**config.mk**
```make
export PLATFORM = ihp-sg13g2
export DESIGN_NAME = inst_loader_flat
export DESIGN_NICKNAME = d
export VERILOG_FILES = /design/src/rtl/inst_loader_if.sv /design/src/rtl/inst_loader.sv /design/src/flat_wrapper.sv
export SDC_FILE = /design/constraint.sdc
export NUM_CORES = 1
export LEC_CHECK = 0
export CORE_ASPECT_RATIO = 0.8
export CORE_MARGIN = 20
export CORE_UTILIZATION = 36
export CTS_CLUSTER_DIAMETER = 60
export CTS_CLUSTER_SIZE = 7
export DETAILED_ROUTE_END_ITERATION = 8
export DONT_BUFFER_PORTS = 1
export GPL_ROUTABILITY_DRIVEN = 0
export PLACE_DENSITY = 0.53
export SYNTH_ARGS = -nofsm -noshare
export SYNTH_HDL_FRONTEND = slang
export SYNTH_SLANG_ARGS = --single-unit
```
**constraint.sdc**
```tcl
create_clock -name clk -period 1.9 [get_ports clk]
set_input_delay 0.475 -clock clk [delete_from_list [all_inputs] [get_ports clk]]
set_output_delay 0.475 -clock clk [all_outputs]
set_load 0.01 [all_outputs]
```
**src/rtl/inst_loader_if.sv**
```systemverilog
// Byte-stream input, RAM write port and status signals of the instruction loader.
// The loader itself uses the slave modport; the controlling side uses master.
interface inst_loader_if #(
   parameter int ADDR_WIDTH = 15
);
   logic                  start;
   logic [7:0]            rx_data;
   logic                  rx_valid;
   logic [ADDR_WIDTH-1:0] ram_addr;
   logic                  ram_enable;
   logic                  ram_write_enable;
   logic [31:0]           ram_write_data;
   logic                  busy;
   logic                  done;
   logic                  error;
   logic [ADDR_WIDTH:0]   words_loaded;

   modport slave (
      input  start, rx_data, rx_valid,
      output ram_addr, ram_enable, ram_write_enable, ram_write_data,
             busy, done, error, words_loaded
   );

   modport master (
      output start, rx_data, rx_valid,
      input  ram_addr, ram_enable, ram_write_enable, ram_write_data,
             busy, done, error, words_loaded
   );
endinterface

```
**src/rtl/inst_loader.sv**
```systemverilog
// Boot loader front end: assembles a little-endian word count and data words from a
// UART byte stream and writes the words sequentially into the instruction RAM.
module inst_loader #(
   parameter int ADDR_WIDTH = 15,
   parameter int BASE_ADDR  = 0
) (
   input  logic          clk,
   input  logic          rst,
   inst_loader_if.slave  bus
);
   localparam logic [ADDR_WIDTH-1:0] BASE_A = ADDR_WIDTH'(BASE_ADDR);
   // Largest acceptable word count; 33 bits so the 32-bit length is never truncated.
   localparam logic [32:0] LIMIT = (33'd1 << ADDR_WIDTH) - 33'(BASE_ADDR);

   typedef enum logic [2:0] {IDLE, LEN, DATA, DONE, ERR} state_t;

   state_t                state, state_nxt;
   logic [1:0]            byte_cnt, byte_cnt_nxt;
   logic [31:0]           length, length_nxt;
   logic [23:0]           word_buf, word_buf_nxt;
   logic [ADDR_WIDTH-1:0] addr_q, addr_nxt;
   logic [31:0]           wdata_q, wdata_nxt;
   logic [ADDR_WIDTH:0]   wl_q, wl_nxt, wl_inc;
   logic                  wr_q, wr_nxt;
   logic                  busy_q, busy_nxt;
   logic                  done_q, done_nxt;
   logic                  error_q, error_nxt;
   logic [31:0]           len_full, word_full;

   always_ff @(posedge clk) begin
      if (rst) begin
         state    <= IDLE;
         byte_cnt <= '0;
         length   <= '0;
         word_buf <= '0;
         addr_q   <= BASE_A;
         wdata_q  <= '0;
         wl_q     <= '0;
         wr_q     <= 1'b0;
         busy_q   <= 1'b0;
         done_q   <= 1'b0;
         error_q  <= 1'b0;
      end else begin
         state    <= state_nxt;
         byte_cnt <= byte_cnt_nxt;
         length   <= length_nxt;
         word_buf <= word_buf_nxt;
         addr_q   <= addr_nxt;
         wdata_q  <= wdata_nxt;
         wl_q     <= wl_nxt;
         wr_q     <= wr_nxt;
         busy_q   <= busy_nxt;
         done_q   <= done_nxt;
         error_q  <= error_nxt;
      end
   end

   always_comb begin
      state_nxt    = state;
      byte_cnt_nxt = byte_cnt;
      length_nxt   = length;
      word_buf_nxt = word_buf;
      addr_nxt     = addr_q;
      wdata_nxt    = wdata_q;
      wl_nxt       = wl_q;
      wr_nxt       = 1'b0;
      len_full     = {bus.rx_data, length[23:0]};
      word_full    = {bus.rx_data, word_buf};
      wl_inc       = wl_q + (ADDR_WIDTH+1)'(1);

      case (state)
         IDLE, DONE, ERR: begin
            if (bus.start) begin
               state_nxt    = LEN;
               byte_cnt_nxt = '0;
               wl_nxt       = '0;
               addr_nxt     = BASE_A;
            end
         end
         LEN: begin
            if (bus.rx_valid) begin
               byte_cnt_nxt = byte_cnt + 2'd1;
               case (byte_cnt)
                  2'd0:    length_nxt[7:0]   = bus.rx_data;
                  2'd1:    length_nxt[15:8]  = bus.rx_data;
                  2'd2:    length_nxt[23:16] = bus.rx_data;
                  default: begin
                     length_nxt = len_full;
                     if (len_full == 32'd0)            state_nxt = DONE;
                     else if ({1'b0, len_full} > LIMIT) state_nxt = ERR;
                     else                               state_nxt = DATA;
                  end
               endcase
            end
         end
         DATA: begin
            if (bus.rx_valid) begin
               byte_cnt_nxt = byte_cnt + 2'd1;
               case (byte_cnt)
                  2'd0:    word_buf_nxt[7:0]   = bus.rx_data;
                  2'd1:    word_buf_nxt[15:8]  = bus.rx_data;
                  2'd2:    word_buf_nxt[23:16] = bus.rx_data;
                  default: begin
                     // Address uses the count before this write; the count advances with it.
                     wr_nxt    = 1'b1;
                     wdata_nxt = word_full;
                     addr_nxt  = BASE_A + wl_q[ADDR_WIDTH-1:0];
                     wl_nxt    = wl_inc;
                     if (32'(wl_inc) == length) state_nxt = DONE;
                  end
               endcase
            end
         end
         default: state_nxt = IDLE;
      endcase

      busy_nxt  = (state_nxt == LEN) || (state_nxt == DATA);
      done_nxt  = (state_nxt == DONE);
      error_nxt = (state_nxt == ERR);
   end

   assign bus.ram_addr         = addr_q;
   assign bus.ram_enable       = wr_q;
   assign bus.ram_write_enable = wr_q;
   assign bus.ram_write_data   = wdata_q;
   assign bus.busy             = busy_q;
   assign bus.done             = done_q;
   assign bus.error            = error_q;
   assign bus.words_loaded     = wl_q;
endmodule

```
**src/flat_wrapper.sv**
```systemverilog
// flat-port wrapper written by rule: the top's interface ports become plain ports
module inst_loader_flat 
#(
   parameter int ADDR_WIDTH = 15,
   parameter int BASE_ADDR  = 0
)
  (clk, rst, bus_start, bus_rx_data, bus_rx_valid, bus_ram_addr, bus_ram_enable, bus_ram_write_enable, bus_ram_write_data, bus_busy, bus_done, bus_error, bus_words_loaded);
  inst_loader_if #(.ADDR_WIDTH(ADDR_WIDTH)) bus_i ();
  input  logic clk;
  input  logic rst;
  input wire logic [$bits(bus_i.start)-1:0] bus_start;
  input wire logic [$bits(bus_i.rx_data)-1:0] bus_rx_data;
  input wire logic [$bits(bus_i.rx_valid)-1:0] bus_rx_valid;
  output wire logic [$bits(bus_i.ram_addr)-1:0] bus_ram_addr;
  output wire logic [$bits(bus_i.ram_enable)-1:0] bus_ram_enable;
  output wire logic [$bits(bus_i.ram_write_enable)-1:0] bus_ram_write_enable;
  output wire logic [$bits(bus_i.ram_write_data)-1:0] bus_ram_write_data;
  output wire logic [$bits(bus_i.busy)-1:0] bus_busy;
  output wire logic [$bits(bus_i.done)-1:0] bus_done;
  output wire logic [$bits(bus_i.error)-1:0] bus_error;
  output wire logic [$bits(bus_i.words_loaded)-1:0] bus_words_loaded;
  assign bus_i.start = bus_start;
  assign bus_i.rx_data = bus_rx_data;
  assign bus_i.rx_valid = bus_rx_valid;
  assign bus_ram_addr = bus_i.ram_addr;
  assign bus_ram_enable = bus_i.ram_enable;
  assign bus_ram_write_enable = bus_i.ram_write_enable;
  assign bus_ram_write_data = bus_i.ram_write_data;
  assign bus_busy = bus_i.busy;
  assign bus_done = bus_i.done;
  assign bus_error = bus_i.error;
  assign bus_words_loaded = bus_i.words_loaded;
  inst_loader #(.ADDR_WIDTH(ADDR_WIDTH), .BASE_ADDR(BASE_ADDR)) u_core (.clk(clk), .rst(rst), .bus(bus_i));
endmodule
```
======== Word-level counts from Yosys, hierarchy flattened ========
Index checks and enable logic that the tools add are counted.
cells by class
  $add $sub $neg .......................... 2
  bitwise operators ....................... 3
  $lt $le $gt $ge ......................... 1
  equal/unequal tests ..................... 15
  muxes and demuxes ....................... 21
  reductions and logical operators ........ 20
operators with widths
  kind                                                                     count
  16-bit 2-to-1 mux                                                        3
  15-bit 2-to-1 mux                                                        3
  16-bit by 32-bit equality test with 1-bit output                         1
  32-bit by 16-bit > comparator with 1-bit output (second input constant)  1
  32-bit logical NOT                                                       1
  16-bit case mux with 2 select lines                                      1
  15-bit case mux with 2 select lines                                      1
  3-bit AND reduction                                                      9
  3-bit 2-to-1 mux                                                         8
  16-bit by 1-bit adder with 16-bit output (second input constant)         1
  3-bit by 2-bit equality test with 1-bit output (second input constant)   4
  3-bit case mux with 3 select lines                                       1
  3-bit OR reduction                                                       3
  3-bit by 1-bit equality test with 1-bit output (second input constant)   2
  3-bit equality test (second input constant)                              2
  2-bit != test (second input constant)                                    3
  2-bit 2-to-1 mux                                                         2
  2-bit case mux with 2 select lines                                       1
  4-bit AND reduction                                                      1
  2-bit nonzero test                                                       2
  3-bit logical NOT                                                        1
  1-bit inverter                                                           3
  2-bit by 1-bit adder with 2-bit output (second input constant)           1
  2-bit by 1-bit equality test with 1-bit output (second input constant)   1
  other kinds (6)                                                          6
word-level totals
  output and inout bits ................... 68
  bits in registers ....................... 128

======== Depth between registers and ports, before layout ========
Gate-level depths: netlist of run 1.
  word-level depth ........................ 8
  depth in mapped cells ................... 10
  mapped depth without buffers ............ 7

======== Worst setup path after synthesis of run 1 ========
Ideal clock, no wire load.
  kind .................................... in2reg
  from .................................... input bus_rx_valid
  to ...................................... register u_core.busy_q (netlist: u_core.bus.busy)
  stages on the path ...................... 9
  path buffers ............................ 2
  path slack .............................. 0.201 ns
  arrival ................................. 1.577 ns
  path through ............................ nand2b_1 buf_1 nor3_2 nand2_1 buf_1 nor4_1 nand4_1 o21ai_1 mux2_1
between the ends
  word-level cells in the longest chain between the ends .. 4
  elaborated cells on any way between the ends .. 6
  classes of those cells .................. eq/ne (2); mux (3); reduce/logical (1)
RTL lines
  item                                                                                                                     RTL line                              source
  from (decl)                                                                                                              flat_wrapper.sv:13                    input wire logic [$bits(bus_i.rx_valid)-1:0] bus_rx_valid;
  3-bit 2-to-1 mux (on tied branches)                                                                                      inst_loader.sv:97, inst_loader.sv:81
  3-bit case mux with 3 select lines *                                                                                     inst_loader.sv:71                     case (state)
  3-bit by 1-bit equality test with 1-bit output / 3-bit by 2-bit equality test with 1-bit output (equally long branches)  inst_loader.sv:117                    busy_nxt = (state_nxt == LEN) || (state_nxt == DATA);
  1-bit logical OR *                                                                                                       inst_loader.sv:117
  to (signal assigned)                                                                                                     inst_loader.sv:52                     busy_q <= busy_nxt;
  to (decl)                                                                                                                inst_loader.sv:25                     logic busy_q, busy_nxt;
Every way passes the cells marked *; elsewhere a longest branch is shown, timed or not.
A chain may end at the register's enable or synchronous reset.

======== Final worst setup path of run 1 ========
  from .................................... register u_core.wl_q[5] (netlist: u_core.bus.words_loaded[5])
  to ...................................... register u_core.busy_q (netlist: u_core.bus.busy)
between the ends
  word-level cells in the longest chain between the ends .. 8
  elaborated cells on any way between the ends .. 9
  classes of those cells .................. add/sub (1); eq/ne (3); mux (4); reduce/logical (1)
RTL lines
  item                                                                                                                     RTL line            source
  from (decl)                                                                                                              inst_loader.sv:23   logic [ADDR_WIDTH:0] wl_q, wl_nxt, wl_inc;
  from (signal assigned)                                                                                                   inst_loader.sv:50   wl_q <= wl_nxt;
  16-bit by 1-bit adder with 16-bit output *                                                                               inst_loader.sv:69   wl_inc = wl_q + (ADDR_WIDTH+1)'(1);
  16-bit by 32-bit equality test with 1-bit output *                                                                       inst_loader.sv:109  if (32'(wl_inc) == length) state_nxt = DONE;
  3-bit 2-to-1 mux *                                                                                                       inst_loader.sv:109
  3-bit 2-to-1 mux *                                                                                                       inst_loader.sv:99   case (byte_cnt)
  3-bit 2-to-1 mux *                                                                                                       inst_loader.sv:97   if (bus.rx_valid) begin
  3-bit case mux with 3 select lines *                                                                                     inst_loader.sv:71
  3-bit by 1-bit equality test with 1-bit output / 3-bit by 2-bit equality test with 1-bit output (equally long branches)  inst_loader.sv:117
  1-bit logical OR *                                                                                                       inst_loader.sv:117
Marked as above.

==> results.yml, run 1 <==
clock_tree:
  htreeDepth: 5
  insertion_delay_ns: 0.36
  cts_sinks: 127
  tritoncts: "done"
  cts_made_buffers: 49
  cts_buffer_depth: 3
  cts_setup_buffers: 0
  cts-resized-gates: 0
  hold_buffers: 0
  cts-root-buf: "buf_8"
  clkTransAtPathRegs_ns: 0.02
final_layout:
  area_delta_synth_final_pct: 18.3
  drive_gt1_frac: 0.0746
  fin_nets: 857
  n_antenna_cell: 0
  num-fill-cells: 1866
floorplan:
  die-area_sq_um: 47900
  top_level_ports: 80
  num_tap_cells: 0
  rows: 41
  die_w_um: 240
  initial_core_util: 0.372
  die_y_um: 200
  fp.coreArea_sq_um: 30900
sta:
  timing.final.crit_period_ns: 1.72
  slew_violations: 0
  finalCritPeriodShare: 0.903
  max_freq_mhz: 583
  fin_ws_ns: 0.185
  finalClockSkew_ns: 0.00424
  drv_fanout: 1
  rsz0062_at_grt: "false"
  maxSlewHeadroom: 0.888
  max_slew.worst_pin.slew_ns: 0.281
  final.setup.tns_ns: 0
  final_hold_viol_count: 0
  setup_viol_count_final: 0
setup_path:
  criticalPathCategory: "flop to flop"
  crit_slowest_cell: "or4_1"
  path_cells: "nand4_1, buf_2, or4_1, or4_1, nand3_1, nand3b_1, o21ai_1, mux2_1"
  r2r-start: "u_core.bus.words_loaded[5]"
  crit_top_cell: "or4_1"
  cp.required_ns: 2.14
  critPathLaunch: "u_core.bus.words_loaded[5]"
  cp_slowest_stage_delay_ns: 0.28
  critical_path.max_fanout: 5
  crit_arrival_ns: 1.96
  critPathLaunchType: "flop"
  cp-end-kind: "flop"
logic_synthesis:
  synth.avg_cell_area_sq_um: 16.8
  ys_types: 36
  synthesis.area_sq_um: 11500
  synth_area_leaders: "dfrbpq_1 (54%), nand2_1 (9.7%), a21oi_1 (7.5%)"
  synth_flop_cell: "dfrbpq_1"
  yosysWarnings: 1
  synth.top_cell.area_share: 0.541
  ys_seq_elements: 127
  synth_top_area_cell: "dfrbpq_1"
  yosysSeqAreaShare: 0.541
  synth_cells: 686
drt:
  dr.pass1.iters: 4
  wl_metal2_mm: 11.9
  vias: 4869
  dr_wl_metal3_mm: 10.4
  dr_wl_metal4_um: 204
  vias_per_cell: 5.77
  drt_iter0_markers: 202
  drtAntennaViolNets: 0
  routed_wl_mm: 22.6
  drc_errors: 0
  wl_per_cell_um: 26.7
power:
  peakVddDrop_mv: 5.61
  p_leak_nw: 1150
  powerDensity_nw_per_um2: 531
global_routing:
  grt_pass1_vias: 5073
  grt-ovfl-total: 0
  grt_usage: 0.0630
  grt_max_degree: 127
  antenna_found_initial: 0
  grt_pass1_wl_mm: 34.9
place:
  dp_hpwl_mm: 16.2
  io_buffers: 0
  post-place-ws_ns: 0.142
run:
  maxCapViolations: 0
run_status:
  failed_checks: "fanout limit"
  run_status: "finished, violations left"
worst_hold_path:
  min_path_type: "input port to flop"
  worstHoldStart: "rst"
[per-stage QoR]
stage / hold WS [ns] / area (sq um) / util / power (W) / cells
2_1_floorplan: 0.273 / 12400 / - / 0.00379 / 812
3_3_place_gp: 0.282 / 12100 / 0.391 / 0.00377 / 793
3_5_place_dp: 0.288 / 12100 / 0.391 / 0.00377 / 793
4_1_cts: 0.207 / 13600 / 0.440 / 0.00727 / 843
5_1_grt: 0.201 / 13600 / 0.440 / 0.00742 / 844
6_report: 0.178 / 13600 / 0.440 / 0.00723 / 844
[placed cells by master (no fill, tap or decap), types with 6 or more instances in the layout]
cell type  instances
o21ai_1           16
inv_1             10
nor2_1            42
nor4_1            13
dfrbpq_1         127
buf_1             43
xor2_1             6
nand3_1           16
nand4_1           13
buf_8             35
tiehi            127
xnor2_1            8
nor2b_1           26
buf_16            16
nor3_1             7
a21oi_1           95
and2_1             8
a22oi_1           24
nand3b_1           7
nand2_1          153
mux2_1            21
[power breakdown]
group           total, W  internal (W)  switching, W
logic          0.0000997     0.0000286     0.0000710
clock network    0.00348       0.00249      0.000984
registers        0.00365       0.00364    0.00000988
[worst paths after layout]
check | endpoint | slack (ns) | depth (start not counted)
setup reg to reg | u_core.bus.busy | 0.18 | 8
setup / recovery | u_core.bus.busy | 0.18 | 8
hold / removal | u_core.length[26] | 0.18 | 1
hold reg to reg | u_core.bus.ram_write_data[16] | 0.29 | 2
[kinds of logic after synthesis]
group / Yosys count / synth area share
and+or+nand+nor: 304 / 0.221
muxes: 22 / 0.0349
AOI/OAI and AO/OA: 140 / 0.116
DFF: 127 / 0.541
other: 1 / 0.000631
buffers and inverters: 78 / 0.0688
xor gates and xnor gates: 14 / 0.0177
[layout make-up]
type / instances / area [sq um] / area share
clock buffer: 49 / 1500 / 0.111
clock inverter: 1 / 5.44 / 0.000400
inverter: 10 / 56.2 / 0.00414
multi-input combinational: 480 / 4470 / 0.329
sequential: 127 / 6220 / 0.458
tie: 127 / 922 / 0.0678
timing repair buffer: 50 / 415 / 0.0306
[routing by layer]
layer,part of all wire,up-vias,global-route usage
Metal2,0.53,2212,0.150
Metal1,-,2611,-
Metal5,0,-,0
Metal3,0.46,46,0.107
Metal4,0.0090,0,0
[cells in the mapped netlist, types with 9 or more instances]
cell type	count
nand3_1	16
o21ai_1	16
nand2_1	153
inv_1	9
nor2b_1	26
nor4_1	13
a22oi_1	24
buf_1	54
dfrbpq_1	127
nand4_1	13
nor2_1	42
mux2_1	21
a21oi_1	95
[critical path: cells and delay by family, from the launching register on]
kind            cells  cell delay (ns)
compound gates      1             0.21
buf+inv             1             0.13
flops               1             0.26
mux                 1             0.21
simple gates        5             0.79
[state kept, by name, indices dropped and copies added, names as in the netlist]
signal                     flops
u_core.length                 32
u_core.bus.words_loaded       16
u_core.word_buf               24
u_core.bus.ram_addr           15
u_core.bus.done                1
u_core.bus.ram_write_data     32
u_core.bus.busy                1
u_core.state                   3
u_core.bus.ram_enable          1
u_core.byte_cnt                2
Power figures use the tool's default switching activity.
==> inputs of run 2 (changes only) <==
--- a/config.mk
+++ b/config.mk
@@ -14,6 +14,7 @@
 export DONT_BUFFER_PORTS = 1
 export GPL_ROUTABILITY_DRIVEN = 0
 export PLACE_DENSITY = 0.53
+export REMOVE_ABC_BUFFERS = 1
 export SYNTH_ARGS = -nofsm -noshare
 export SYNTH_HDL_FRONTEND = slang
 export SYNTH_SLANG_ARGS = --single-unit
==> run 2 against run 1 <==
  * The flow still finishes with violations (fanout limit)
  * Wire length fell by 0.69%
  * Die area did not move
  * Critical path type unchanged
  * Via count rose by 0.68%
  * Cell count fell by 0.71%
  * Combinational power barely moved
  * Clock skew rose by 0.0015 ns
  * Maximum frequency rose by 1.6%
  * Global-route usage rose by 0.056 points
==> results.yml, run 2 (synthesis results as in run 1) <==
run_status:
  run_status: "finished, violations left"
  failed_checks: "fanout limit"
floorplan:
  initial_core_util: 0.372
  die-area_sq_um: 47900
  fp.coreArea_sq_um: 30900
  top_level_ports: 80
  die_w_um: 240
  num_tap_cells: 0
  die_y_um: 200
  rows: 41
sta:
  slew_violations: 0
  finalCritPeriodShare: 0.888
  max_slew.worst_pin.slew_ns: 0.322
  fin_ws_ns: 0.212
  max_freq_mhz: 592
  whs_ns: 0.169
  rsz0062_at_grt: "false"
  final_hold_viol_count: 0
  timing.final.crit_period_ns: 1.69
  finalClockSkew_ns: 0.00574
  setup_viol_count_final: 0
  maxSlewHeadroom: 0.871
  drv_fanout: 1
setup_path:
  cp-end-kind: "flop"
  crit_buf_inv: 0
  crit_arrival_ns: 1.93
  criticalPathCategory: "flop to flop"
  critical_path.max_fanout: 6
  cp.required_ns: 2.14
  cp_slowest_stage_delay_ns: 0.28
  path_cells: "and3_1, nand4_1, mux2_2, a22oi_1, nand3b_1, o21ai_1, mux2_1"
  critPathLaunchType: "flop"
  critPathTopFamily: "simple AND/OR/NAND/NOR gates"
  crit_slowest_cell: "nand4_1"
clock_tree:
  cts-root-buf: "buf_8"
  cts_made_buffers: 49
  clkTransAtPathRegs_ns: 0.02
  tritoncts: "done"
  cts_buffer_depth: 3
  hold_buffers: 0
  htreeDepth: 5
  cts-resized-gates: 0
  cts_setup_buffers: 0
  insertion_delay_ns: 0.37
  cts_sinks: 127
run:
  maxCapViolations: 0
global_routing:
  grt_pass1_vias: 5073
  grt_max_degree: 127
  grt_pass1_wl_mm: 35.1
  grt-ovfl-total: 0
  grt_usage: 0.0636
  antenna_found_initial: 0
drt:
  routed_wl_mm: 22.4
  drt_iter0_markers: 178
  dr.pass1.iters: 4
  vias_per_cell: 5.85
  drc_errors: 0
  vias: 4902
  wl_per_cell_um: 26.7
  drtAntennaViolNets: 0
place:
  post-place-ws_ns: 0.130
  place_area_sq_um: 12000
  io_buffers: 0
  dp_hpwl_mm: 16.4
power:
  p_leak_nw: 1160
  peakVddDrop_mv: 11.2
  powerDensity_nw_per_um2: 535
final_layout:
  final_cell_mix: "nand2_1 (153), dfrbpq_1 (127), tiehi (127)"
  area_delta_synth_final_pct: 17.6
  final_core_util: 0.438
  final_common_cell: "nand2_1"
  n_antenna_cell: 0
  fin_nets: 851
  drive_gt1_frac: 0.0704
  final_area_sq_um: 13500
worst_hold_path:
  min_path_type: "input port to flop"
run 2: cell type report:
class,count,area [sq um]
Clock inverter,1,5.44
Inverter,10,56.2
Clock buffer,49,1500
Multi-Input combinational cell,480,4470
Tie cell,127,922
Fill cell,1832,17400
Sequential cell,127,6220
Timing Repair Buffer,44,330
run 2: worst paths after layout:
check	startpoint	end	slack [ns]	cells past startpoint
worst max-delay path	u_core.bus.words_loaded[0]	u_core.bus.busy	0.21	7
worst min-delay path	rst	u_core.bus.ram_write_data[23]	0.17	1
worst max register to register	u_core.bus.words_loaded[0]	u_core.bus.busy	0.21	7
worst min register to register	u_core.word_buf[23]	u_core.bus.ram_write_data[23]	0.29	2
run 2: metrics by stage:
step	power (W)	setup TNS [ns]	instances
5_1_grt	0.00742	0	838
4_1_cts	0.00727	0	837
3_5_place_dp	0.00377	0	787
6_report	0.00723	0	838
2_1_floorplan	0.00375	-16.66	744
3_3_place_gp	0.00377	0	787
run 2: report_power, final:
part,total (W),switching [W],internal (W)
sequential,0.00365,0.00000996,0.00364
clock,0.00348,0.000987,0.00249
combinational,0.000100,0.0000718,0.0000281
run 2: per-layer routing:
metal   routed length (um)  GRT usage  share of wire  vias to the layer above
Metal1                   -          -              -                     2598
Metal5                   2          0       0.000089                        -
Metal2               11900      0.157           0.53                     2215
Metal3                9950      0.102           0.44                       87
Metal4                 554    0.00166          0.025                        2
==> inputs of run 3 (changes only) <==
--- a/config.mk
+++ b/config.mk
@@ -5,6 +5,7 @@
 export SDC_FILE = /design/constraint.sdc
 export NUM_CORES = 1
 export LEC_CHECK = 0
+export ABC_AREA = 1
 export CORE_ASPECT_RATIO = 0.8
 export CORE_MARGIN = 20
 export CORE_UTILIZATION = 36
==> constraint.sdc (replaced) <==
create_clock -name clk -period 1.6 [get_ports clk]
set_input_delay 0.4 -clock clk [delete_from_list [all_inputs] [get_ports clk]]
set_output_delay 0.4 -clock clk [all_outputs]
set_load 0.01 [all_outputs]
==> run 3 against run 2 <==
  * The run ends with fanout limit, setup timing unresolved
  * Combinational power is 94% higher
  * Power increased by 20%
  * Register-to-register slack worse by 0.43 ns
  * Via count decreased by 3.5%
  * Utilization rose by 4.4 points
  * Sequential power increased by 19%
  * Design area grew 0.58%
  * Clock power increased by 18%
  * Sequential cell count did not move
  * Setup slack got worse by 0.43 ns
  * Largest power group unchanged
==> results.yml, run 3 <==
drt:
  vias_per_cell: 5.34
  vias: 4732
  wl_metal2_mm: 11.5
  drtAntennaViolNets: 0
  dr_wl_metal4_um: 241
  wl_per_cell_um: 24.4
  dr.pass1.iters: 4
  top_layer_used: "Metal4"
  drc_errors: 0
  dr_wl_metal3_mm: 9.84
  routed_wl_mm: 21.6
  drt_iter0_markers: 229
place:
  dp.cells: 829
  io_buffers: 0
  dp_hpwl_mm: 16.0
  place_area_sq_um: 12000
  post-place-ws_ns: -0.197
power:
  p_leak_nw: 980
  total_power_w: 0.00867
  powerDensity_nw_per_um2: 638
  peakVddDrop_mv: 45.5
floorplan:
  num_tap_cells: 0
  rows: 39
  top_level_ports: 80
  die_w_um: 232
  die-area_sq_um: 44800
  fp.coreArea_sq_um: 28200
  die_y_um: 193
  initial_core_util: 0.375
logic_synthesis:
  synth_top_area_cell: "dfrbpq_1"
  yosysWarnings: 1
  synthesis.area_sq_um: 10600
  synth.top_cell.area_share: 0.587
  ys_types: 23
  ys_seq_elements: 127
  synth_common_cells: "dfrbpq_1 (127), a21oi_1 (102), o21ai_1 (96)"
  synth.avg_cell_area_sq_um: 16.4
  yosysSeqAreaShare: 0.587
  yosysMostFrequentCell: "dfrbpq_1"
  synth_flop_cell: "dfrbpq_1"
  synth_area_leaders: "dfrbpq_1 (59%), a21oi_1 (8.7%), o21ai_1 (8.2%)"
  synth_cells: 647
global_routing:
  grt_pass1_vias: 5104
  grt_usage: 0.0659
  grt_pass1_wl_mm: 33.7
  grt-ovfl-total: 0
  grt_max_degree: 37
  antenna_found_initial: 0
sta:
  max_slew.worst_pin.slew_ns: 0.284
  max_freq_mhz: 551
  maxSlewHeadroom: 0.887
  fin_ws_ns: -0.215
  slew_violations: 0
  drv_fanout: 1
  rsz0062_at_grt: "true"
  timing.final.crit_period_ns: 1.82
  final_hold_viol_count: 0
  setup_viol_count_final: 5
  finalCritPeriodShare: 1.13
  finalClockSkew_ns: 0.00412
final_layout:
  n_antenna_cell: 0
  final_cell_mix: "tiehi (127), dfrbpq_1 (126), a21oi_1 (102)"
  final_core_util: 0.481
  area_delta_synth_final_pct: 28.3
  fin_nets: 899
  final_common_cell: "tiehi"
  drive_gt1_frac: 0.0971
  fin_cells: 886
  final_area_sq_um: 13600
setup_path:
  criticalPathCategory: "flop to flop"
  cp.required_ns: 1.85
  cp-end-kind: "flop"
  critical_path.max_fanout: 4
  critPathLaunchType: "flop"
  crit_arrival_ns: 2.06
clock_tree:
  insertion_delay_ns: 0.37
  clkTransAtPathRegs_ns: 0.02
  tritoncts: "done"
  cts-root-buf: "buf_8"
  cts_made_buffers: 49
  cts_buffer_depth: 3
  htreeDepth: 5
  cts_sinks: 127
worst_hold_path:
  min_path_type: "input port to flop"
run_status:
  failed_checks: "fanout limit, setup timing"
  run_status: "finished, violations left"
run:
  maxCapViolations: 0
run 3: power breakdown:
group,switching (W),internal [W]
Clock,0.00117,0.00296
Combinational,0.000139,0.0000551
Sequential,0.0000132,0.00434
run 3: final cells by class:
| type | count | area [sq um] |
|---|---|---|
| tie | 127 | 922 |
| fill | 1702 | 14600 |
| sequential | 127 | 6220 |
| timing repair buffer | 111 | 891 |
| clock inverter | 1 | 5.44 |
| multi-input combinational | 379 | 3540 |
| clock buffer | 49 | 1500 |
| inverter | 92 | 504 |
run 3: metal layers:
layer   vias to the layer above  GRT usage
Metal1                     2605          -
Metal2                     2084      0.157
Metal3                       43      0.111
Metal4                        0   0.000899
Metal5                        -          0
run 3: worst paths after layout:
kind                            slack (ns)                     endpoint  cells past startpoint                        from
worst max-delay path                 -0.22              u_core.bus.busy                     17  u_core.bus.words_loaded[0]
worst min-delay path                  0.09  u_core.bus.words_loaded[14]                      1                         rst
worst max register to register       -0.22              u_core.bus.busy                     17  u_core.bus.words_loaded[0]
worst min register to register        0.29            u_core.length[23]                      2           u_core.length[23]
run 3: critical path, stage by stage (launching register included):
cell and delay (ns):
dfrbpq_1 0.18, nand2_2 0.06, nor3_2 0.12, nand4_1 0.13
buf_4 0.11, nor3_2 0.12, buf_2 0.12, nand3_1 0.14
xnor2_1 0.16, nand2_1 0.07, nand2_2 0.05, nor2_2 0.05
nand2_2 0.05, nor2_2 0.05, nand3_1 0.12, buf_1 0.10
nand3_1 0.04, nand2_1 0.05
run 3: repair_timing:
item / 4_1_cts / 5_1_grt
pin swaps: 1 / 14
setup buffers: 9 / 6
setup endpoints to repair: 3 / 6
hold buffers: 0 / 0
hold endpoints to repair: 0 / 0
resized for setup: 4 / 8
run 3: metrics by stage:
step	hold slack [ns]	setup TNS, ns
2_1_floorplan	0.267	-116.15
3_3_place_gp	0.276	-0.501
3_5_place_dp	0.282	-0.554
4_1_cts	0.0757	-0.468
5_1_grt	0.0681	-1.38
6_report	0.0866	-0.639
run 3: cells by family after synthesis:
| group | count (synthesis) | synth area share |
|---|---|---|
| AND/OR/NAND/NOR | 134 | 0.106 |
| other | 1 | 0.000685 |
| flip-flops | 127 | 0.587 |
| AO/OA/AOI/OAI | 222 | 0.194 |
| XOR/XNOR | 23 | 0.0315 |
| buffers and inverters | 140 | 0.0803 |
